The PDK used here is ASAP7 with modified .lib files: the timing, capacitance and power values were changed, while the .lef, .gds and wire RC files are unchanged. All results below are for the modified .lib, and differ from what the original PDK gives.

--- src/rtl/sdram_phase_pkg.sv ---
// Shared definitions for the SDRAM read-capture phase calibration controller:
// FSM states, sdram_phase command codes, ph_err status codes and failure codes.
package sdram_phase_pkg;

  typedef enum logic [3:0] {
    ST_IDLE,
    ST_RSTDCM,
    ST_SETTLE,
    ST_CLEAR,
    ST_READ,
    ST_DRAIN,
    ST_EVAL,
    ST_STEP,
    ST_QUAD,
    ST_DONE,
    ST_FAIL
  } cal_state_e;

  localparam logic [3:0] PH_CMD_CLR    = 4'h0;
  localparam logic [3:0] PH_CMD_INC    = 4'h1;
  localparam logic [3:0] PH_CMD_DEC    = 4'h2;
  localparam logic [3:0] PH_CMD_RST    = 4'h3;
  localparam logic [3:0] PH_CMD_Q90INC = 4'h4;
  localparam logic [3:0] PH_CMD_Q90RST = 4'hC;

  localparam logic [1:0] PH_ERR_NONE  = 2'd0;
  localparam logic [1:0] PH_ERR_LATE  = 2'd1;
  localparam logic [1:0] PH_ERR_EARLY = 2'd2;
  localparam logic [1:0] PH_ERR_EDGE  = 2'd3;

  localparam logic [1:0] FAIL_NONE   = 2'd0;
  localparam logic [1:0] FAIL_NODATA = 2'd1;
  localparam logic [1:0] FAIL_RANGE  = 2'd2;

  // Depth of the ph_err pipeline inside sdram_phase.
  localparam int DRAIN_CYCLES = 4;

  // Width of a down-counter that must hold (largest count - 1).
  function automatic int cal_cnt_width(input int a, input int b, input int c);
    int m;
    m = (a > b) ? a : b;
    m = (m > c) ? m : c;
    return (m < 2) ? 1 : $clog2(m);
  endfunction

endpackage

--- src/rtl/sdram_phase_cal_cnt.sv ---
// Loadable down-counter shared by the settle, read-count and drain phases of
// the calibration FSM. o_zero is high whenever the count has reached zero.
module sdram_phase_cal_cnt #(
  parameter int W = 6
) (
  input  logic         i_clk,
  input  logic         i_rst,
  input  logic         i_load,
  input  logic [W-1:0] i_load_val,
  input  logic         i_dec,
  output logic         o_zero
);

  logic [W-1:0] r_cnt;

  always_ff @(posedge i_clk) begin
    if (i_rst) begin
      r_cnt <= '0;
    end else if (i_load) begin
      r_cnt <= i_load_val;
    end else if (i_dec && (r_cnt != '0)) begin
      r_cnt <= r_cnt - W'(1);
    end
  end

  assign o_zero = (r_cnt == '0);

endmodule

--- src/rtl/sdram_phase_cal.sv ---
// Closed-loop DQS capture phase calibration driving sdram_phase commands.
// Optional quadrant search is enabled by defining SDRAM_PHASE_CAL_QUAD_EN.
module sdram_phase_cal
  import sdram_phase_pkg::*;
#(
  parameter int MAX_STEPS      = 64,
  parameter int SETTLE_CYCLES  = 32,
  parameter int READS_PER_STEP = 4
) (
  input  logic       sclk0,
  input  logic       rst,
  input  logic       start,
  input  logic [1:0] ph_err,
  input  logic       rd_done,
  output logic       rd_req,
  output logic       pre_wcmd,
  output logic [3:0] wd,
  output logic       busy,
  output logic       done,
  output logic       fail,
  output logic [1:0] fail_code,
  output logic [7:0] phase_ofs,
  output logic [1:0] quad
);

  localparam int CNT_W = cal_cnt_width(SETTLE_CYCLES, READS_PER_STEP, DRAIN_CYCLES);
  localparam logic [CNT_W-1:0] P_SETTLE_LD = CNT_W'(SETTLE_CYCLES - 1);
  localparam logic [CNT_W-1:0] P_READS_LD  = CNT_W'(READS_PER_STEP - 1);
  localparam logic [CNT_W-1:0] P_DRAIN_LD  = CNT_W'(DRAIN_CYCLES - 1);
  localparam logic signed [7:0] P_MAX_POS  = 8'(MAX_STEPS);
  localparam logic signed [7:0] P_MAX_NEG  = -P_MAX_POS;

  cal_state_e         r_state;
  logic               r_rd_req;
  logic               r_pre_wcmd;
  logic [3:0]         r_wd;
  logic               r_busy;
  logic               r_done;
  logic               r_fail;
  logic [1:0]         r_fail_code;
  logic signed [7:0]  r_phase_ofs;
  logic [1:0]         r_quad;
  logic               r_dir_vld;
  logic               r_dir_inc;

  logic               w_cnt_load;
  logic [CNT_W-1:0]   w_cnt_val;
  logic               w_cnt_dec;
  logic               w_cnt_zero;
  logic               w_tgt_inc;
  logic               w_at_limit;

  sdram_phase_cal_cnt #(
    .W (CNT_W)
  ) u_cnt (
    .i_clk      (sclk0),
    .i_rst      (rst),
    .i_load     (w_cnt_load),
    .i_load_val (w_cnt_val),
    .i_dec      (w_cnt_dec),
    .o_zero     (w_cnt_zero)
  );

  // The counter is loaded on the cycle that leaves for the counted state.
  always_comb begin
    w_cnt_load = 1'b0;
    w_cnt_val  = '0;
    w_cnt_dec  = 1'b0;
    case (r_state)
      ST_RSTDCM: begin
        w_cnt_load = !r_pre_wcmd;
        w_cnt_val  = P_SETTLE_LD;
      end
      ST_STEP: begin
        w_cnt_load = 1'b1;
        w_cnt_val  = P_SETTLE_LD;
      end
      ST_CLEAR: begin
        w_cnt_load = 1'b1;
        w_cnt_val  = P_READS_LD;
      end
      ST_SETTLE, ST_DRAIN: w_cnt_dec = !w_cnt_zero;
      ST_READ: begin
        if (rd_done) begin
          w_cnt_load = w_cnt_zero;
          w_cnt_val  = P_DRAIN_LD;
          w_cnt_dec  = !w_cnt_zero;
        end
      end
      default: ;
    endcase
  end

  assign w_tgt_inc  = (ph_err == PH_ERR_EARLY);
  assign w_at_limit = w_tgt_inc ? (r_phase_ofs >= P_MAX_POS) : (r_phase_ofs <= P_MAX_NEG);

  always_ff @(posedge sclk0) begin
    if (rst) begin
      r_state     <= ST_IDLE;
      r_rd_req    <= 1'b0;
      r_pre_wcmd  <= 1'b0;
      r_wd        <= PH_CMD_CLR;
      r_busy      <= 1'b0;
      r_done      <= 1'b0;
      r_fail      <= 1'b0;
      r_fail_code <= FAIL_NONE;
      r_phase_ofs <= '0;
      r_quad      <= 2'd0;
      r_dir_vld   <= 1'b0;
      r_dir_inc   <= 1'b0;
    end else begin
      r_pre_wcmd <= 1'b0;
      case (r_state)
        ST_IDLE: begin
          if (start) begin
            r_done      <= 1'b0;
            r_fail      <= 1'b0;
            r_fail_code <= FAIL_NONE;
            r_busy      <= 1'b1;
            r_dir_vld   <= 1'b0;
`ifdef SDRAM_PHASE_CAL_QUAD_EN
            r_pre_wcmd  <= 1'b1;
            r_wd        <= PH_CMD_Q90RST;
            r_quad      <= 2'd0;
`endif
            r_state     <= ST_RSTDCM;
          end
        end
        // Holds for one idle cycle when entered straight from a command strobe.
        ST_RSTDCM: begin
          if (!r_pre_wcmd) begin
            r_pre_wcmd  <= 1'b1;
            r_wd        <= PH_CMD_RST;
            r_phase_ofs <= '0;
            r_state     <= ST_SETTLE;
          end
        end
        ST_SETTLE: begin
          if (w_cnt_zero) r_state <= ST_CLEAR;
        end
        ST_CLEAR: begin
          r_pre_wcmd <= 1'b1;
          r_wd       <= PH_CMD_CLR;
          r_rd_req   <= 1'b1;
          r_state    <= ST_READ;
        end
        ST_READ: begin
          if (rd_done && w_cnt_zero) begin
            r_rd_req <= 1'b0;
            r_state  <= ST_DRAIN;
          end
        end
        ST_DRAIN: begin
          if (w_cnt_zero) r_state <= ST_EVAL;
        end
        ST_EVAL: begin
          if (ph_err == PH_ERR_EDGE) begin
            r_state <= ST_DONE;
          end else if (ph_err == PH_ERR_NONE) begin
            r_fail_code <= FAIL_NODATA;
            r_state     <= ST_FAIL;
          end else if (r_dir_vld && (r_dir_inc != w_tgt_inc)) begin
            r_state <= ST_DONE;
          end else if (w_at_limit) begin
            r_state <= ST_QUAD;
          end else begin
            r_dir_inc <= w_tgt_inc;
            r_state   <= ST_STEP;
          end
        end
        ST_STEP: begin
          r_pre_wcmd  <= 1'b1;
          r_wd        <= r_dir_inc ? PH_CMD_INC : PH_CMD_DEC;
          r_phase_ofs <= r_dir_inc ? (r_phase_ofs + 8'sd1) : (r_phase_ofs - 8'sd1);
          r_dir_vld   <= 1'b1;
          r_state     <= ST_SETTLE;
        end
        ST_QUAD: begin
`ifdef SDRAM_PHASE_CAL_QUAD_EN
          if (r_quad == 2'd3) begin
            r_fail_code <= FAIL_RANGE;
            r_state     <= ST_FAIL;
          end else begin
            r_pre_wcmd <= 1'b1;
            r_wd       <= PH_CMD_Q90INC;
            r_quad     <= r_quad + 2'd1;
            r_dir_vld  <= 1'b0;
            r_state    <= ST_RSTDCM;
          end
`else
          r_fail_code <= FAIL_RANGE;
          r_state     <= ST_FAIL;
`endif
        end
        ST_DONE: begin
          r_done  <= 1'b1;
          r_busy  <= 1'b0;
          r_state <= ST_IDLE;
        end
        ST_FAIL: begin
          r_fail  <= 1'b1;
          r_busy  <= 1'b0;
          r_state <= ST_IDLE;
        end
        default: r_state <= ST_IDLE;
      endcase
    end
  end

  assign rd_req    = r_rd_req;
  assign pre_wcmd  = r_pre_wcmd;
  assign wd        = r_wd;
  assign busy      = r_busy;
  assign done      = r_done;
  assign fail      = r_fail;
  assign fail_code = r_fail_code;
  assign phase_ofs = r_phase_ofs;
  assign quad      = r_quad;

endmodule

--- config.mk ---
export PLATFORM = asap7
export DESIGN_NAME = sdram_phase_cal
export DESIGN_NICKNAME = d
export VERILOG_FILES = /design/src/rtl/sdram_phase_pkg.sv /design/src/rtl/sdram_phase_cal_cnt.sv /design/src/rtl/sdram_phase_cal.sv
export SDC_FILE = /design/constraint.sdc
export NUM_CORES = 1
export LEC_CHECK = 0
export ABC_AREA = 1
export BC_NLDM_LIB_FILES = /design/modified/asap7sc7p5t_AO_RVT_FF_nldm_211120.lib /design/modified/asap7sc7p5t_INVBUF_RVT_FF_nldm_220122.lib /design/modified/asap7sc7p5t_OA_RVT_FF_nldm_211120.lib /design/modified/asap7sc7p5t_SIMPLE_RVT_FF_nldm_211120.lib /design/modified/asap7sc7p5t_SEQ_RVT_FF_nldm_220123.lib
export BUFFER_PORTS_ARGS = -buffer_cell BUFx2_ASAP7_75t_R
export CAP_MARGIN = 25
export CORE_UTILIZATION = 55
export CORNER = BC
export DETAILED_ROUTE_END_ITERATION = 10
export PLACE_DENSITY = 0.77
export SYNTH_ARGS = -nofsm -noshare
export SYNTH_HDL_FRONTEND = slang
export SYNTH_HIERARCHICAL = 1
export SYNTH_MINIMUM_KEEP_SIZE = 0
export SYNTH_SLANG_ARGS = --single-unit
--- constraint.sdc ---
# times in ps, capacitances in fF
create_clock -name sclk0 -period 260 [get_ports sclk0]
set_input_delay 13 -clock sclk0 [delete_from_list [all_inputs] [get_ports sclk0]]
set_output_delay 13 -clock sclk0 [all_outputs]
set_load 2 [all_outputs]
--- asap7_excerpts/config.mk ---
# Excerpt of asap7/config.mk
# A value set with ?= is a default, which the design's own settings replace.
export DONT_USE_CELLS          = *x1p*_ASAP7* *xp*_ASAP7*
export DONT_USE_CELLS          += SDF* ICG*
export PLACE_DENSITY ?= 0.60
export MIN_ROUTING_LAYER       ?= M2
export MIN_CLK_ROUTING_LAYER   ?= M4
export MAX_ROUTING_LAYER       ?= M7
--- asap7_excerpts/tech.lef ---
# Excerpt of asap7/lef/asap7_tech_1x_201209.lef
LAYER M1
  TYPE ROUTING ;
  DIRECTION VERTICAL ;
  PITCH 0.036 ;
  WIDTH 0.018 ;
END M1
LAYER M2
  TYPE ROUTING ;
  DIRECTION HORIZONTAL ;
  WIDTH 0.018 ;
  PITCH 0.045 0.036 ;
END M2
LAYER M3
  TYPE ROUTING ;
  DIRECTION VERTICAL ;
  PITCH 0.036 ;
  WIDTH 0.018 ;
END M3
LAYER M4
  TYPE ROUTING ;
  DIRECTION HORIZONTAL ;
  PITCH 0.048 ;
  WIDTH 0.024 ;
END M4
LAYER M5
  TYPE ROUTING ;
  DIRECTION VERTICAL ;
  PITCH 0.048 ;
  WIDTH 0.024 ;
END M5
LAYER M6
  TYPE ROUTING ;
  DIRECTION HORIZONTAL ;
  PITCH 0.064 ;
  WIDTH 0.032 ;
END M6
LAYER M7
  TYPE ROUTING ;
  DIRECTION VERTICAL ;
  PITCH 0.064 ;
  WIDTH 0.032 ;
  TYPE ROUTING ;
  DIRECTION VERTICAL ;
END M7
# Excerpt of asap7/lef/asap7sc7p5t_28_R_1x_220121a.lef
SITE asap7sc7p5t
  CLASS CORE ;
  SIZE 0.054 BY 0.270 ;
END asap7sc7p5t
--- asap7_excerpts/setRC.tcl ---
# Excerpt of asap7/setRC.tcl
# Resistance in kohm and capacitance in fF, per um of wire. Final timing uses extracted values instead.
set_layer_rc -layer M2 -resistance 4.62311E-02 -capacitance 1.84542E-01
set_layer_rc -layer M3 -resistance 3.63251E-02 -capacitance 1.53955E-01
set_layer_rc -layer M4 -resistance 2.03083E-02 -capacitance 1.89434E-01
set_layer_rc -layer M5 -resistance 1.93005E-02 -capacitance 1.71593E-01
set_layer_rc -layer M6 -resistance 1.18619E-02 -capacitance 1.76146E-01
set_layer_rc -layer M7 -resistance 1.25311E-02 -capacitance 1.47030E-01
set_wire_rc -signal -resistance 3.23151E-02 -capacitance 1.73323E-01
set_wire_rc -clock -resistance 5.13971E-02 -capacitance 1.44549E-01
--- asap7_excerpts/modified/cells.lib ---
/* modified .lib (not the original values) */
/* An excerpt, not the whole library; the values are the modified ones that the flow read. It holds,
   for a selection of cell families, the type with the most total area after synthesis of the first
   run. It also covers part of the worst setup path after synthesis of the first run. Delay tables
   are given for some arcs of that path, cut to the rows and columns near its slews and loads. Of an
   arc's conditions, only those that set its delay on the path are kept. Further tables are
   examples, with their first few index points only. Units and nominal conditions, the same in each
   file, are given once. Everything else is left out. */
/* /design/modified/asap7sc7p5t_AO_RVT_FF_nldm_211120.lib (modified) */
library (asap7sc7p5t_AO_RVT_FF_nldm_211120) {
  delay_model : table_lookup;
  capacitive_load_unit (1,ff);
  leakage_power_unit : "1pW";
  time_unit : "1ps";
  voltage_unit : "1V";
  nom_voltage : 0.77;
  lu_table_template (delay_template_7x7_x1) {
    variable_1 : input_net_transition;
    variable_2 : total_output_net_capacitance;
  }
  power_lut_template (power_template_7x7_x1) {
    variable_1 : input_transition_time;
    variable_2 : total_output_net_capacitance;
  }
  cell (AOI21x1_ASAP7_75t_R) {
    area : 0.11664;
    leakage_power () {
      value : 185.823;
    }
    pin (Y) {
      direction : output;
      function : "(!A1 * !B) + (!A2 * !B)";
      timing () {
        related_pin : "B";
        timing_sense : negative_unate;
        timing_type : combinational;
        when : "(A1 * !A2)";
        cell_rise (delay_template_7x7_x1) {
          index_1 ("5, 10");
          index_2 ("0.36, 0.72, 1.44, 2.88");
          values ( \
            "6.31895, 7.27128, 9.09148, 12.6998", \
            "7.72803, 8.68281, 10.5241, 14.1109" \
          );
        }
      }
      internal_power () {
        related_pin : "B";
        when : "(!A1 * !A2)";
        rise_power (power_template_7x7_x1) {
          index_1 ("5, 10");
          index_2 ("0.36, 0.72, 1.44");
          values ( \
            "0.22736, 0.230707, 0.234186", \
            "0.223534, 0.225391, 0.228667" \
          );
        }
      }
    }
    pin (A1) {
      direction : input;
      capacitance : 1.28938;
      rise_capacitance : 1.27221;
      fall_capacitance : 1.28938;
    }
    pin (A2) {
      direction : input;
      capacitance : 1.13336;
      rise_capacitance : 1.13239;
      fall_capacitance : 1.13336;
    }
    pin (B) {
      direction : input;
      capacitance : 1.29128;
      rise_capacitance : 1.29128;
      fall_capacitance : 1.2887;
    }
  }
}
/* /design/modified/asap7sc7p5t_INVBUF_RVT_FF_nldm_220122.lib (modified) */
library (asap7sc7p5t_INVBUF_RVT_FF_nldm_211120) {
  lu_table_template (delay_template_7x7_x1) {
    variable_1 : input_net_transition;
    variable_2 : total_output_net_capacitance;
  }
  cell (BUFx2_ASAP7_75t_R) {
    area : 0.0729;
    leakage_power () {
      value : 179.176;
    }
    pin (Y) {
      direction : output;
      function : "A";
    }
    pin (A) {
      direction : input;
      capacitance : 0.525108;
      rise_capacitance : 0.525108;
      fall_capacitance : 0.524802;
    }
  }
  cell (BUFx4f_ASAP7_75t_R) {
    area : 0.11664;
    pin (Y) {
      direction : output;
      function : "A";
      timing () {
        related_pin : "A";
        timing_sense : positive_unate;
        timing_type : combinational;
        cell_fall (delay_template_7x7_x1) {
          index_1 ("5, 10, 20");
          index_2 ("5.76, 11.52");
          values ( \
            "14.556, 18.2174", \
            "16.1969, 19.8514", \
            "19.123, 22.7921" \
          );
        }
      }
    }
    pin (A) {
      direction : input;
      capacitance : 0.991854;
      rise_capacitance : 0.991854;
      fall_capacitance : 0.991345;
    }
  }
  cell (INVx1_ASAP7_75t_R) {
    area : 0.04374;
    leakage_power () {
      value : 90.3469;
    }
    pin (Y) {
      direction : output;
      function : "!A";
    }
    pin (A) {
      direction : input;
      capacitance : 0.512787;
      rise_capacitance : 0.512759;
      fall_capacitance : 0.512787;
    }
  }
  cell (INVx2_ASAP7_75t_R) {
    area : 0.05832;
    pin (Y) {
      direction : output;
      function : "!A";
      timing () {
        related_pin : "A";
        timing_sense : negative_unate;
        timing_type : combinational;
        cell_rise (delay_template_7x7_x1) {
          index_1 ("5, 10, 20, 40, 80");
          index_2 ("1.44, 2.88, 5.76, 11.52");
          values ( \
            "6.55415, 9.15906, 14.3428, 24.4963", \
            "8.41178, 11.4292, 16.5227, 26.7516", \
            "11.067, 15.0923, 21.2241, 31.4483", \
            "14.7105, 20.0345, 28.3545, 40.6602", \
            "19.755, 27.02, 38.1004, 54.7491" \
          );
        }
      }
    }
    pin (A) {
      direction : input;
      capacitance : 0.990337;
      rise_capacitance : 0.989618;
      fall_capacitance : 0.990337;
    }
  }
}
/* /design/modified/asap7sc7p5t_OA_RVT_FF_nldm_211120.lib (modified) */
library (asap7sc7p5t_OA_RVT_FF_nldm_211120) {
  lu_table_template (delay_template_7x7_x1) {
    variable_1 : input_net_transition;
    variable_2 : total_output_net_capacitance;
  }
  cell (OAI21x1_ASAP7_75t_R) {
    area : 0.11664;
    leakage_power () {
      value : 169.413;
    }
    pin (Y) {
      direction : output;
      function : "(!A1 * !A2) + (!B)";
      timing () {
        related_pin : "A1";
        timing_sense : negative_unate;
        timing_type : combinational;
        cell_rise (delay_template_7x7_x1) {
          index_1 ("5, 10");
          index_2 ("0.72, 1.44, 2.88");
          values ( \
            "11.3599, 14.2147, 19.738", \
            "13.603, 16.4129, 21.9532" \
          );
        }
      }
    }
    pin (A1) {
      direction : input;
      capacitance : 0.929407;
      rise_capacitance : 0.929407;
      fall_capacitance : 0.91869;
    }
    pin (A2) {
      direction : input;
      capacitance : 0.80919;
      rise_capacitance : 0.808207;
      fall_capacitance : 0.80919;
    }
    pin (B) {
      direction : input;
      capacitance : 1.03417;
      rise_capacitance : 1.0337;
      fall_capacitance : 1.03417;
    }
  }
}
/* /design/modified/asap7sc7p5t_SIMPLE_RVT_FF_nldm_211120.lib (modified) */
library (asap7sc7p5t_SIMPLE_RVT_FF_nldm_250407) {
  lu_table_template (delay_template_7x7) {
    variable_1 : input_net_transition;
    variable_2 : total_output_net_capacitance;
  }
  power_lut_template (power_template_7x7) {
    variable_1 : input_transition_time;
    variable_2 : total_output_net_capacitance;
  }
  cell (AND2x2_ASAP7_75t_R) {
    area : 0.08748;
    cell_leakage_power : 143.482;
    leakage_power () {
      value : 143.482;
    }
    pin (Y) {
      direction : output;
      function : "(A * B)";
      timing () {
        related_pin : "A";
        timing_sense : positive_unate;
        timing_type : combinational;
        cell_rise (delay_template_7x7) {
          index_1 ("10, 20");
          index_2 ("1.44, 2.88");
          values ( \
            "17.0457, 19.7792", \
            "18.9492, 21.6972" \
          );
        }
      }
    }
    pin (A) {
      direction : input;
      capacitance : 0.384558;
      rise_capacitance : 0.384558;
      fall_capacitance : 0.37688;
    }
    pin (B) {
      direction : input;
      capacitance : 0.392367;
      rise_capacitance : 0.391775;
      fall_capacitance : 0.392367;
    }
  }
  cell (FAx1_ASAP7_75t_R) {
    area : 0.20412;
    cell_leakage_power : 322.855;
    leakage_power () {
      value : 322.855;
    }
    pin (CON) {
      direction : output;
      function : "(!A * !B) + (!A * !CI) + (!B * !CI)";
      timing () {
        related_pin : "A";
        timing_sense : negative_unate;
        timing_type : combinational;
        cell_rise (delay_template_7x7) {
          index_1 ("5, 10");
          index_2 ("0.72, 1.44, 2.88");
          values ( \
            "14.0461, 17.826, 25.3027", \
            "15.4004, 19.193, 26.6919" \
          );
        }
      }
    }
    pin (SN) {
      direction : output;
      function : "(A * B * !CI) + (A * !B * CI) + (!A * B * CI) + (!A * !B * !CI)";
    }
    pin (A) {
      direction : input;
      capacitance : 1.75722;
      rise_capacitance : 1.75722;
      fall_capacitance : 1.7556;
    }
    pin (B) {
      direction : input;
      capacitance : 1.9281;
      rise_capacitance : 1.92529;
      fall_capacitance : 1.9281;
    }
    pin (CI) {
      direction : input;
      capacitance : 1.42011;
      rise_capacitance : 1.41817;
      fall_capacitance : 1.42011;
    }
  }
  cell (NAND2x1_ASAP7_75t_R) {
    area : 0.08748;
    cell_leakage_power : 104.423;
    leakage_power () {
      value : 104.423;
    }
    pin (Y) {
      direction : output;
      function : "(!A) + (!B)";
      timing () {
        related_pin : "B";
        timing_sense : negative_unate;
        timing_type : combinational;
        cell_rise (delay_template_7x7) {
          index_1 ("5, 10");
          index_2 ("0.72, 1.44, 2.88, 5.76");
          values ( \
            "5.17058, 6.89903, 10.1901, 16.569", \
            "6.47721, 8.2306, 11.5289, 17.9525" \
          );
        }
      }
      internal_power () {
        related_pin : "B";
        rise_power (power_template_7x7) {
          index_1 ("5, 10");
          index_2 ("0.72, 1.44");
          values ( \
            "0.152805, 0.167066", \
            "0.139367, 0.15174" \
          );
        }
      }
    }
    pin (A) {
      direction : input;
      capacitance : 0.787655;
      rise_capacitance : 0.787655;
      fall_capacitance : 0.763076;
    }
    pin (B) {
      direction : input;
      capacitance : 0.788801;
      rise_capacitance : 0.787626;
      fall_capacitance : 0.788801;
    }
  }
  cell (NOR2x1_ASAP7_75t_R) {
    area : 0.08748;
    cell_leakage_power : 95.4156;
    leakage_power () {
      value : 95.4156;
    }
    pin (Y) {
      direction : output;
      function : "(!A * !B)";
      timing () {
        related_pin : "B";
        timing_sense : negative_unate;
        timing_type : combinational;
        cell_fall (delay_template_7x7) {
          index_1 ("10, 20, 40, 80");
          index_2 ("0.72, 1.44");
          values ( \
            "8.65436, 11.0682", \
            "10.7486, 13.9403", \
            "13.5618, 17.7106", \
            "17.2834, 22.7419" \
          );
        }
      }
    }
    pin (A) {
      direction : input;
      capacitance : 0.958707;
      rise_capacitance : 0.92642;
      fall_capacitance : 0.958707;
    }
    pin (B) {
      direction : input;
      capacitance : 0.971687;
      rise_capacitance : 0.971687;
      fall_capacitance : 0.969962;
    }
  }
  cell (OR2x2_ASAP7_75t_R) {
    area : 0.08748;
    cell_leakage_power : 272.337;
    leakage_power () {
      value : 272.337;
    }
    pin (Y) {
      direction : output;
      function : "(A) + (B)";
      timing () {
        related_pin : "A";
        timing_sense : positive_unate;
        timing_type : combinational;
        cell_rise (delay_template_7x7) {
          index_1 ("5, 10, 20");
          index_2 ("1.44, 2.88, 5.76");
          values ( \
            "12.1411, 14.1431, 17.6724", \
            "13.4677, 15.4646, 19.0004", \
            "15.968, 17.9648, 21.4912" \
          );
        }
      }
    }
    pin (A) {
      direction : input;
      capacitance : 0.551154;
      rise_capacitance : 0.539051;
      fall_capacitance : 0.551154;
    }
    pin (B) {
      direction : input;
      capacitance : 0.54916;
      rise_capacitance : 0.54916;
      fall_capacitance : 0.548612;
    }
  }
  cell (TIELOx1_ASAP7_75t_R) {
    area : 0.04374;
    cell_leakage_power : 3.1103;
    leakage_power () {
      value : 3.1103;
    }
    pin (L) {
      direction : output;
      function : "0";
    }
  }
  cell (XOR2x1_ASAP7_75t_R) {
    area : 0.17496;
    cell_leakage_power : 273.121;
    leakage_power () {
      value : 273.121;
    }
    pin (Y) {
      direction : output;
      function : "(A * !B) + (!A * B)";
      timing () {
        related_pin : "A";
        timing_sense : non_unate;
        timing_type : combinational;
        cell_rise (delay_template_7x7) {
          index_1 ("5, 10, 20");
          index_2 ("0.72, 1.44, 2.88");
          values ( \
            "10.3186, 12.823, 17.6693", \
            "11.7559, 14.2717, 19.1551", \
            "13.9777, 16.8855, 22.102" \
          );
        }
      }
    }
    pin (A) {
      direction : input;
      capacitance : 1.5134;
      rise_capacitance : 1.5134;
      fall_capacitance : 1.50205;
    }
    pin (B) {
      direction : input;
      capacitance : 1.51026;
      rise_capacitance : 1.51026;
      fall_capacitance : 1.45561;
    }
  }
}
/* /design/modified/asap7sc7p5t_SEQ_RVT_FF_nldm_220123.lib (modified) */
library (asap7sc7p5t_SEQ_RVT_FF_nldm_220123) {
  lu_table_template (delay_template_7x7) {
    variable_1 : input_net_transition;
    variable_2 : total_output_net_capacitance;
  }
  power_lut_template (passive_power_template_7x1) {
    variable_1 : input_transition_time;
  }
  cell (DFFHQNx1_ASAP7_75t_R) {
    area : 0.2916;
    leakage_power () {
      value : 227.554;
    }
    pin (QN) {
      direction : output;
      function : "IQN";
      timing () {
        related_pin : "CLK";
        timing_sense : non_unate;
        timing_type : rising_edge;
        cell_fall (delay_template_7x7) {
          index_1 ("5, 10, 20");
          index_2 ("2.88, 5.76");
          values ( \
            "35.7463, 43.3659", \
            "37.0617, 44.6804", \
            "39.3922, 47.0134" \
          );
        }
      }
    }
    pin (CLK) {
      direction : input;
      capacitance : 0.396728;
      rise_capacitance : 0.393261;
      fall_capacitance : 0.396728;
      internal_power () {
        when : "(!D * !QN)";
        fall_power (passive_power_template_7x1) {
          index_1 ("5, 10");
          values ( \
            "0.525555, 0.521313" \
          );
        }
      }
    }
    pin (D) {
      direction : input;
      capacitance : 0.472226;
      rise_capacitance : 0.472226;
      fall_capacitance : 0.470635;
    }
    ff (IQN,IQNN) {
      clocked_on : "CLK";
      next_state : "!D";
    }
  }
}
The following results are with the modified .lib, not the original.
## Use of the excerpt's cells after synthesis of the first run

Cells by type:

| library cell | count | area of all instances (sq um) |
|---|---|---|
| DFFHQNx1 | 28 | 8.165 |
| NAND2x1 | 83 | 7.261 |
| AOI21x1 | 23 | 2.683 |
| INVx1 | 44 | 1.925 |
| NOR2x1 | 11 | 0.962 |
| BUFx2 | 8 | 0.583 |
| INVx2 | 10 | 0.583 |
| OAI21x1 | 5 | 0.583 |
| AND2x2 | 5 | 0.437 |
| OR2x2 | 5 | 0.437 |
| BUFx4f | 2 | 0.233 |
| FAx1 | 1 | 0.204 |
| XOR2x1 | 1 | 0.175 |
| TIELOx1 | 1 | 0.044 |
| other types (20) | 77 | 9.871 |
| all cells | 304 | 34.146 |

## Cell delays on the worst setup path before layout of the first run

OpenSTA, ideal clock, no wires.

- Kind: register to register
- Clock arrival at the launching flip-flop: 0.0 ps

Arcs:

| library cell | pins | edge in and out | slew at the input (ps) | load (fF) | cell delay (ps) |
|---|---|---|---|---|---|
| DFFHQNx1 | CLK->QN | rise->fall | 0.0 | 5.05 | 40.2 |
| INVx2 | A->Y | fall->rise | 30.0 | 3.18 | 18.3 |
| NOR2x1 | B->Y | rise->fall | 22.2 | 1.04 | 12.5 |
| AND2x2 | A->Y | fall->fall | 13.7 | 2.20 | 20.6 |
| NAND2x1 | B->Y | fall->rise | 10.0 | 1.94 | 9.4 |
| AND2x2 | A->Y | rise->rise | 14.9 | 2.77 | 20.5 |
| INVx1 | A->Y | rise->fall | 13.5 | 0.66 | 8.4 |
| AO21x1 | B->Y | fall->fall | 9.4 | 0.99 | 16.1 |
| BUFx4f | A->Y | fall->fall | 8.3 | 10.98 | 18.9 |
| AO21x1 | A2->Y | fall->fall | 16.4 | 1.29 | 17.5 |
| AOI21x1 | B->Y | fall->rise | 9.6 | 0.79 | 8.7 |
| NAND2x1 | B->Y | rise->fall | 10.6 | 0.99 | 5.8 |
| INVx2 | A->Y | fall->rise | 7.1 | 0.47 | 5.5 |

- Arrival: 202.5 ps
- Required time: 247.2 ps
- Slack: 44.7 ps

The following results are with the modified .lib, not the original.
==> flow_summary.ini, run 1 <==
[finish]
area_growth_syn_to_layout_pct = 7.86
finalNonFillerCells = 379
layout.nets = 332
drive_above_1_share = 0.238
diodes = 0

[worst_setup_path]
cp_top_family = simple AND/OR/NAND/NOR gates
rrSetupSlack_ps = 26
crit_arrival_ps = 261
crit_path_max_incr_delay_ps = 53
path_common_cell = NAND2x1
crit_path_end_kind = register
path_cells = NOR2x1, AND2x2, NAND2x1, AND2x2, INVx1, AO21x1, INVx8, NAND2x1, NAND2x1, NAND2x1, AOI21x1
cp_data_required_time_ps = 286
ff2ff_path_depth = 11
r2r_start = r_state[0]
critPathLaunchType = register
worst-path-buf-inv = 2
crit_fanout = 10
critical_path_class = register to register
critPathLaunch = r_state[0]
worst_path_max_delay_cell = DFFHQNx1
rr_endpoint = u_cnt/r_cnt[2]

[placement]
post-dp-hpwl_microns = 438
io_buffers = 22
dpl.cell_count = 376
place_congestion = 0.556
pre_cts_slack_ps = 28.1

[floorplanning]
io_pins = 27
start_util = 0.577
die_h_microns = 9.88
dieWidth_microns = 9.88
floorplan.rows = 28
dieArea_sq_um = 97.6
coreArea_sq_um = 59.2

[logic_synthesis]
ys_top_cells_by_area = DFFHQNx1 24%, NAND2x1 21%, NAND3x1 8.0%, AOI21x1 7.9%, INVx1 5.6%
syn_area_sq_um = 34.1
seq_area_frac_synth = 0.239
synthCells = 304
ys_warn_count = 33
synth_top_area_cell = DFFHQNx1
async_flop_share = 0
synthTopCellsByCount = 83 x NAND2x1, 44 x INVx1, 28 x DFFHQNx1
synth_most_common_cell = NAND2x1
ys.flop_type = DFFHQNx1
ys_seq_elements = 28
synth_cell_types = 34
synth_area_per_cell_sq_um = 0.112
yosysTopAreaCellShare = 0.239

[detailed_routing]
vias_per_cell = 5.85
wl_microns = 539
ant_nets = 0
drc = 0
avgRoutedWirePerCell_microns = 1.42
num_vias = 2218
drt_iter0_markers = 30
dr.pass1.iters = 3

[clock_tree]
postCtsSetupRepairBufs = 0
cts_tree = done
cts.clk_slew.worst_paths_ps = 28
cts_resized = 0
ctsHoldBuffers = 0
cts-htree-levels = 1
cts-root-buf = BUFx2
numCtsBuffers = 3
clockBufferDepth = 2
cts.sinks = 28
clk_latency_ps = 35

[sta]
worst_pin_slew_ps = 77.9
fin_crit_ps = 234
max_freq_mhz = 4270
fin_tns_setup_ps = 0
setup_ws_ps = 25.7
slew_headroom = 0.756
fin_worst_skew_ps = 2.64
rsz0062_at_grt = no
whs_ps = 3.72
hold_viol = 0
setup_violations = 0
period_share = 0.901
slew_viol_final = 0

[power]
p_sw_frac = 0.523
power.density_nw_per_um2 = 19900
p_leak_nw = 43.5
power.total_uw = 732
clkPwrFrac = 0.079
comb_power_share = 0.663
ir_drop_v = 0.00505
p_sw_uw = 383
seq_power_share = 0.258
p_int_uw = 349

[worst_hold_path]
min_to = done
hold_class = input pin to register
hp-start = start
holdPathStages = 4

[global_routing]
grt_max_degree = 25
overflow = 0
grt_pass1_vias = 2099
grt_first_pass_wirelength_microns = 899
grt_usage = 0.0691

[run_status]
status = completed

[run]
cap_violations = 0
-- sequential cells by signal (all words and copies together), names as in the netlist --
signal       count
pre_wcmd         1
r_state          4
fail             1
r_dir_inc        1
phase_ofs        8
fail_code        2
r_dir_vld        1
u_cnt/r_cnt      5
rd_req           1
wd               2
done             1
busy             1
-- power by group through the flow --
| stage | Clock, mW | Sequential [mW] | Combinational [mW] |
|---|---|---|---|
| after detailed placement | 0 | 0.195 | 0.485 |
| after global placement | 0 | 0.194 | 0.480 |
| final | 0.0578 | 0.189 | 0.485 |
| after global routing | 0.0633 | 0.192 | 0.510 |
| after CTS | 0.0598 | 0.189 | 0.486 |
| after floorplan | 0 | 0.190 | 0.443 |
-- worst max-delay path by stage --
stage	to	slack (ps)	depth (start not counted)
after CTS	u_cnt/r_cnt[2]	27	11
final	u_cnt/r_cnt[2]	26	11
after global placement	u_cnt/r_cnt[3]	32	10
after global routing	u_cnt/r_cnt[2]	16	11
after floorplan	u_cnt/r_cnt[3]	45	12
after detailed placement	u_cnt/r_cnt[3]	28	10
-- layout make-up --
cell class              count  area (sq um)
well taps                  56          1.63
clock buffers               3         0.219
inverters                  59          3.00
tie cells                   4         0.175
flip-flops and latches     28          8.16
multi-input cells         203          21.7
fillers                   363          22.4
repair buffers             26          1.95
-- metrics by stage --
| step | cell area (sq um) | utilization |
|---|---|---|
| after floorplan | 34.3 | - |
| after global placement | 36.6 | 0.618 |
| after detailed placement | 36.6 | 0.618 |
| after CTS | 36.8 | 0.622 |
| after global routing | 36.8 | 0.622 |
| final | 36.8 | 0.622 |
-- cell usage in the layout, fill, tap and decap left out, types with 2 or more instances in the layout --
master and count:
AND2x2 5, AO21x1 17, AOI211x1 2, AOI21x1 23, BUFx2 25, BUFx3 4
DFFHQNx1 28, INVx1 44, INVx2 10, INVx4 2, NAND2x1 83, NAND2x2 9
NAND3x1 17, NOR2x1 11, NOR2x2 4, OA21x2 5, OAI21x1 5, OR2x2 5
OR3x1 5, OR4x1 3, TIELOx1 4
-- worst register-to-register path, delay by kind of cell, from the launching register on --
family	cells	stage delay [ps]
simple gates	7	95
flops	1	53
buf+inv	2	30
compound gates	2	48
-- cells by family after synthesis --
logic type,Yosys count,synth area share
buf+inv,72,0.125
compound gates,55,0.180
xor+xnor,2,0.00982
flops,28,0.239
fa+ha+maj,1,0.00598
simple gates,145,0.439
other cells,1,0.00128
-- metal layers --
metal | vias up | routed length, microns | global-route usage | share of wire
M1 | 958 | - | - | -
M4 | 19 | 36 | 0.0165 | 0.067
M6 | 0 | 0 | 0 | 0
M7 | - | 0 | 0 | 0
M2 | 1154 | 219 | 0.157 | 0.41
M3 | 87 | 267 | 0.141 | 0.50
M5 | 0 | 15 | 0.0194 | 0.028
Power figures use the tool's default switching activity.
==> inputs of run 2 (changes only) <==
--- a/config.mk
+++ b/config.mk
@@ -5,7 +5,7 @@
 export SDC_FILE = /design/constraint.sdc
 export NUM_CORES = 1
 export LEC_CHECK = 0
-export ABC_AREA = 1
+export ABC_CLOCK_PERIOD_IN_PS = 260
 export BC_NLDM_LIB_FILES = /design/modified/asap7sc7p5t_AO_RVT_FF_nldm_211120.lib /design/modified/asap7sc7p5t_INVBUF_RVT_FF_nldm_220122.lib /design/modified/asap7sc7p5t_OA_RVT_FF_nldm_211120.lib /design/modified/asap7sc7p5t_SIMPLE_RVT_FF_nldm_211120.lib /design/modified/asap7sc7p5t_SEQ_RVT_FF_nldm_220123.lib
 export BUFFER_PORTS_ARGS = -buffer_cell BUFx2_ASAP7_75t_R
 export CAP_MARGIN = 25
@@ -13,6 +13,7 @@
 export CORNER = BC
 export DETAILED_ROUTE_END_ITERATION = 10
 export PLACE_DENSITY = 0.77
+export RECOVER_POWER = 50
 export SYNTH_ARGS = -nofsm -noshare
 export SYNTH_HDL_FRONTEND = slang
 export SYNTH_HIERARCHICAL = 1
The following results are with the modified .lib, not the original.
==> run 2 against run 1 <==
Net effect:
- setup slack got worse by 10 ps
- critical path depth decreased by 3
- synthesized cell count decreased by 15%
- sequential power is essentially flat
- via count grew 0.41%
- utilization is 0.40 points higher
- combinational power decreased by 15%
==> flow_summary.ini, run 2 <==
[finish]
area_growth_syn_to_layout_pct = 8.12
fill_cells = 310
finalNonFillerCells = 326
diodes = 0
final_area_sq_um = 32.0
drive_above_1_share = 0.361
layout.nets = 282
final_util = 0.626
mostFrequentLayoutCells = 30 x INVx1, 30 x BUFx2, 28 x DFFHQNx1
largest_reg_flops = 8

[global_routing]
grt_pass1_vias = 1926
grt_max_degree = 17
overflow = 0
grt_usage = 0.0768
grt_first_pass_wirelength_microns = 878

[logic_synthesis]
ys_warn_count = 33
synth_compound_area_frac = 0.249
yosysTopAreaCellShare = 0.275
syn_area_sq_um = 29.6
synth_comb_area_leader = simple AND/OR/NAND/NOR gates
ys_seq_elements = 28
synthCells = 258
async_flop_share = 0
synthAdderAreaFrac = 0.00689
ys.flop_type = DFFHQNx1
synth_most_common_cell = INVx1
synth-simple-area-share = 0.300
synthTopCellsByCount = 30 x INVx1, 28 x DFFHQNx1, 18 x AND3x1
seq_area_frac_synth = 0.275
synth_cell_types = 38
synthXorXnorAreaFrac = 0.0275
ys_top_cells_by_area = DFFHQNx1 28%, OA21x2 5.5%, AND3x1 5.3%, OA211x2 4.7%, OR3x1 4.7%
synth_area_per_cell_sq_um = 0.115
synth_top_area_cell = DFFHQNx1

[worst_setup_path]
critPathLaunchType = register
rrSetupSlack_ps = 16
critical_path_class = register to register
crit_fanout = 5
cp_data_required_time_ps = 295
crit_arrival_ps = 280
crit_path_end_kind = register

[floorplanning]
io_pins = 27
die_h_microns = 9.34
floorplan.rows = 26
dieWidth_microns = 9.34
start_util = 0.579
dieArea_sq_um = 87.3
coreArea_sq_um = 51.2

[sta]
setup_ws_ps = 15.5
fin_crit_ps = 244
rsz0062_at_grt = no
slew_viol_final = 0
fin_worst_skew_ps = 4.45
whs_ps = 4.34
worst_pin_slew_ps = 49.2
hold_viol = 0
max_freq_mhz = 4090
slew_headroom = 0.846
period_share = 0.940
setup_violations = 0
fin_tns_setup_ps = 0

[placement]
placed_area_sq_um = 31.7
dpl.cell_count = 320
post-dp-hpwl_microns = 422
pre_cts_slack_ps = 11.2
place_congestion = 0.549
io_buffers = 22

[clock_tree]
cts_tree = done
cts.sinks = 28
numCtsBuffers = 3
clk_latency_ps = 36
cts.clk_slew.worst_paths_ps = 31
postCtsSetupRepairBufs = 0
cts-root-buf = BUFx2
clockBufferDepth = 2
cts-htree-levels = 1

[detailed_routing]
m4_length_microns = 50
drc = 0
num_vias = 2227
dr.pass1.iters = 4
ant_nets = 0
drt_iter0_markers = 52
wl_m3_microns = 257
wl_microns = 541
drt-m2-wl_microns = 220
vias_per_cell = 6.83
avgRoutedWirePerCell_microns = 1.66

[worst_hold_path]
hold_class = input pin to register

[power]
power.density_nw_per_um2 = 20700
ir_drop_v = 0.00473
p_leak_nw = 40.4
power.total_uw = 664

[run_status]
status = completed

[run]
cap_violations = 0
run 2: what timing repair did:
action / 4_1_cts / 5_1_grt
hold buffers: 2 / 0
gates resized for setup: 0 / 0
hold endpoints to repair: 2 / 0
run 2: area by class of cell:
class,count,area [sq um],area share
multi-input cells,168,17.5,0.547
clock buffers,3,0.219,0.00682
inverters,33,1.52,0.0473
tie cells,4,0.175,0.00546
flip-flops and latches,28,8.16,0.255
repair buffers,37,2.84,0.0887
clock inverters,1,0.0729,0.00227
well taps,52,1.52,0.0473
run 2: worst max-delay path: stages, from the launching register on:
cell and delay, ps:
DFFHQNx1 43, AND5x2 35, OR2x2 13, AO21x1 17, OAI21x1 23, AND3x2 22, OA211x2 37, OR3x1 17
OA211x2 38
run 2: layer usage:
metal	share of wire	track usage	vias up
M1	-	-	904
M2	0.41	0.178	1187
M3	0.48	0.152	119
M4	0.092	0.0263	17
M5	0.024	0.0152	0
M6	0	0	0
M7	0	0	-
run 2: cells by family (layout without fill, tap and decap cells):
group                    Yosys count  after routing
AND/OR/NAND/NOR                   96             96
buffers and inverters             61             74
XOR/XNOR                           5              5
AO/OA/AOI/OAI                     66             66
other                              1              4
adder cells (fa/ha/maj)            1              1
flip-flops                        28             28
run 2: final timing paths:
| path | start | endpoint | cells after the start |
|---|---|---|---|
| worst max-delay path | u_cnt/r_cnt[3] | u_cnt/r_cnt[2] | 8 |
| worst min-delay path | ph_err[0] | r_dir_inc | 3 |
| worst max register to register | u_cnt/r_cnt[3] | u_cnt/r_cnt[2] | 8 |
| worst min register to register | phase_ofs[5] | phase_ofs[5] | 1 |
run 2: where the power goes:
group / total (mW) / switching [mW] / internal [mW]
Combinational: 0.411 / 0.185 / 0.226
Sequential: 0.190 / 0.0330 / 0.157
Clock: 0.0622 / 0.0430 / 0.0192
Total: 0.664 / 0.261 / 0.403
==> inputs of run 3 (changes only) <==
--- a/config.mk
+++ b/config.mk
@@ -9,11 +9,13 @@
 export BC_NLDM_LIB_FILES = /design/modified/asap7sc7p5t_AO_RVT_FF_nldm_211120.lib /design/modified/asap7sc7p5t_INVBUF_RVT_FF_nldm_220122.lib /design/modified/asap7sc7p5t_OA_RVT_FF_nldm_211120.lib /design/modified/asap7sc7p5t_SIMPLE_RVT_FF_nldm_211120.lib /design/modified/asap7sc7p5t_SEQ_RVT_FF_nldm_220123.lib
 export BUFFER_PORTS_ARGS = -buffer_cell BUFx2_ASAP7_75t_R
 export CAP_MARGIN = 25
+export CORE_MARGIN = 1
 export CORE_UTILIZATION = 55
 export CORNER = BC
 export DETAILED_ROUTE_END_ITERATION = 10
 export PLACE_DENSITY = 0.77
 export RECOVER_POWER = 50
+export SKIP_CTS_REPAIR_TIMING = 1
 export SYNTH_ARGS = -nofsm -noshare
 export SYNTH_HDL_FRONTEND = slang
 export SYNTH_HIERARCHICAL = 1
==> constraint.sdc (replaced) <==
# times in ps, capacitances in fF
create_clock -name sclk0 -period 260 [get_ports sclk0]
set_input_delay 13 -clock sclk0 [delete_from_list [all_inputs] [get_ports sclk0]]
set_output_delay 13 -clock sclk0 [all_outputs]
set_load 10 [all_outputs]
The following results are with the modified .lib, not the original.
==> run 3 against run 2 <==
Net effect:
- final cell count is the same
- register-to-register slack about the same
- global-route usage about the same
- total power grew 5.9%
- fmax fell by 0.47%
- first-iteration DRC count rose by 17%
- combinational power increased by 9.5%
- routed wire length increased by 0.55%
- sequential cell count stayed put
==> flow_summary.ini, run 3 (synthesized netlist as in run 2, its figures left out) <==
[run_status]
status = completed

[finish]
area_growth_syn_to_layout_pct = 8.12
drive_above_1_share = 0.361
layout.nets = 282
diodes = 0
mostFrequentLayoutCells = 30 x INVx1, 30 x BUFx2, 28 x DFFHQNx1
largest_reg_flops = 8

[worst_setup_path]
critPathLaunchType = register
crit_path_max_incr_delay_ps = 43
cp-endpoint = u_cnt/r_cnt[2]
path_cells = AND5x2, OR2x2, AO21x1, OAI21x1, AND3x2, OA211x2, OR3x1, OA211x2
crit_fanout = 5
ff2ff_path_depth = 8
rr_endpoint = u_cnt/r_cnt[2]
cp_top_family = compound AO/OA/AOI/OAI gates
worst-path-buf-inv = 0
critical_path_class = register to register
crit_arrival_ps = 281
worst_path_max_delay_cell = DFFHQNx1
cp_data_required_time_ps = 296
path_common_cell = OA211x2
r2r_start = u_cnt/r_cnt[2]
critPathLaunch = u_cnt/r_cnt[2]
rrSetupSlack_ps = 14
cp.depth = 8
crit_path_end_kind = register

[detailed_routing]
drt-m2-wl_microns = 222
drt_iter0_markers = 61
vias_per_cell = 6.97
m4_length_microns = 51
avgRoutedWirePerCell_microns = 1.67
num_vias = 2273
wl_m3_microns = 257
ant_nets = 0
dr.pass1.iters = 3
drc = 0
wl_microns = 544

[placement]
post-dp-hpwl_microns = 422
io_buffers = 22
place_congestion = 0.549

[power]
power.density_nw_per_um2 = 21900
p_leak_nw = 40.4
power.total_uw = 703
ir_drop_v = 0.00486

[run]
cap_violations = 0

[sta]
fin_crit_ps = 246
fin_tns_setup_ps = 0
max_freq_mhz = 4070
hold_viol = 0
worst_pin_slew_ps = 49.2
slew_headroom = 0.846
slew_viol_final = 0
period_share = 0.945
rsz0062_at_grt = no
fin_worst_skew_ps = 4.50
setup_violations = 0

[floorplanning]
start_util = 0.579
dieArea_sq_um = 87.3
dieWidth_microns = 9.34
floorplan.rows = 26
coreArea_sq_um = 51.2
io_pins = 27
die_h_microns = 9.34

[global_routing]
overflow = 0
grt_pass1_vias = 1922
grt_usage = 0.0766
grt_first_pass_wirelength_microns = 876
grt_max_degree = 17

[clock_tree]
clockBufferDepth = 2
cts-htree-levels = 1
cts_tree = done
cts.sinks = 28
cts-root-buf = BUFx2
clk_latency_ps = 36
cts.clk_slew.worst_paths_ps = 32
numCtsBuffers = 3

[worst_hold_path]
holdPathStages = 3
hold_class = input pin to register
-- run 3: worst min-delay path by stage --
stage	to	startpoint	slack, ps
final	r_dir_inc	ph_err[0]	4
after global routing	r_dir_inc	ph_err[0]	2
after floorplan	u_cnt/r_cnt[1]	rst	9
after global placement	r_dir_inc	ph_err[0]	33
after detailed placement	r_dir_inc	ph_err[0]	33
after CTS	r_dir_inc	ph_err[0]	-8
-- run 3: layout make-up --
| cell class | instances | area (sq um) |
|---|---|---|
| fill | 310 | 19.1 |
| multi-input combinational | 168 | 17.5 |
| sequential | 28 | 8.16 |
| timing repair buffer | 37 | 2.84 |
| inverter | 33 | 1.52 |
| tap | 52 | 1.52 |
| clock buffer | 3 | 0.219 |
| tie | 4 | 0.175 |
| clock inverter | 1 | 0.0729 |
-- run 3: report_power, final --
part,internal [mW],leakage (nW),switching [mW],total [mW]
sequential,0.157,6.92,0.0332,0.190
clock,0.0192,0.404,0.0437,0.0629
combinational,0.227,33.1,0.223,0.450
-- run 3: through the flow --
stage | worst slack (ps) | utilization | hold WS, ps | std cells | cell area, sq um
2_1_floorplan | 1.34 | - | 8.63 | 261 | 30.0
3_5_place_dp | 11.2 | 0.619 | 33.3 | 320 | 31.7
3_3_place_gp | 14.5 | 0.619 | 32.9 | 320 | 31.7
6_report | 14.4 | 0.626 | 4.15 | 326 | 32.0
5_1_grt | 8.26 | 0.626 | 2.20 | 326 | 32.0
4_1_cts | 16.3 | 0.625 | -8.16 | 324 | 32.0
-- run 3: worst min-delay path, cell delays in order --
cell and delay (ps):
BUFx2 10, BUFx2 17, AOI211x1 12
-- run 3: per-layer routing --
metal | track usage | up-vias | share of wire
M1 | - | 904 | -
M2 | 0.178 | 1227 | 0.41
M3 | 0.152 | 125 | 0.47
M4 | 0.0267 | 17 | 0.094
M5 | 0.0152 | 0 | 0.024
M6 | 0 | 0 | 0
M7 | 0 | - | 0
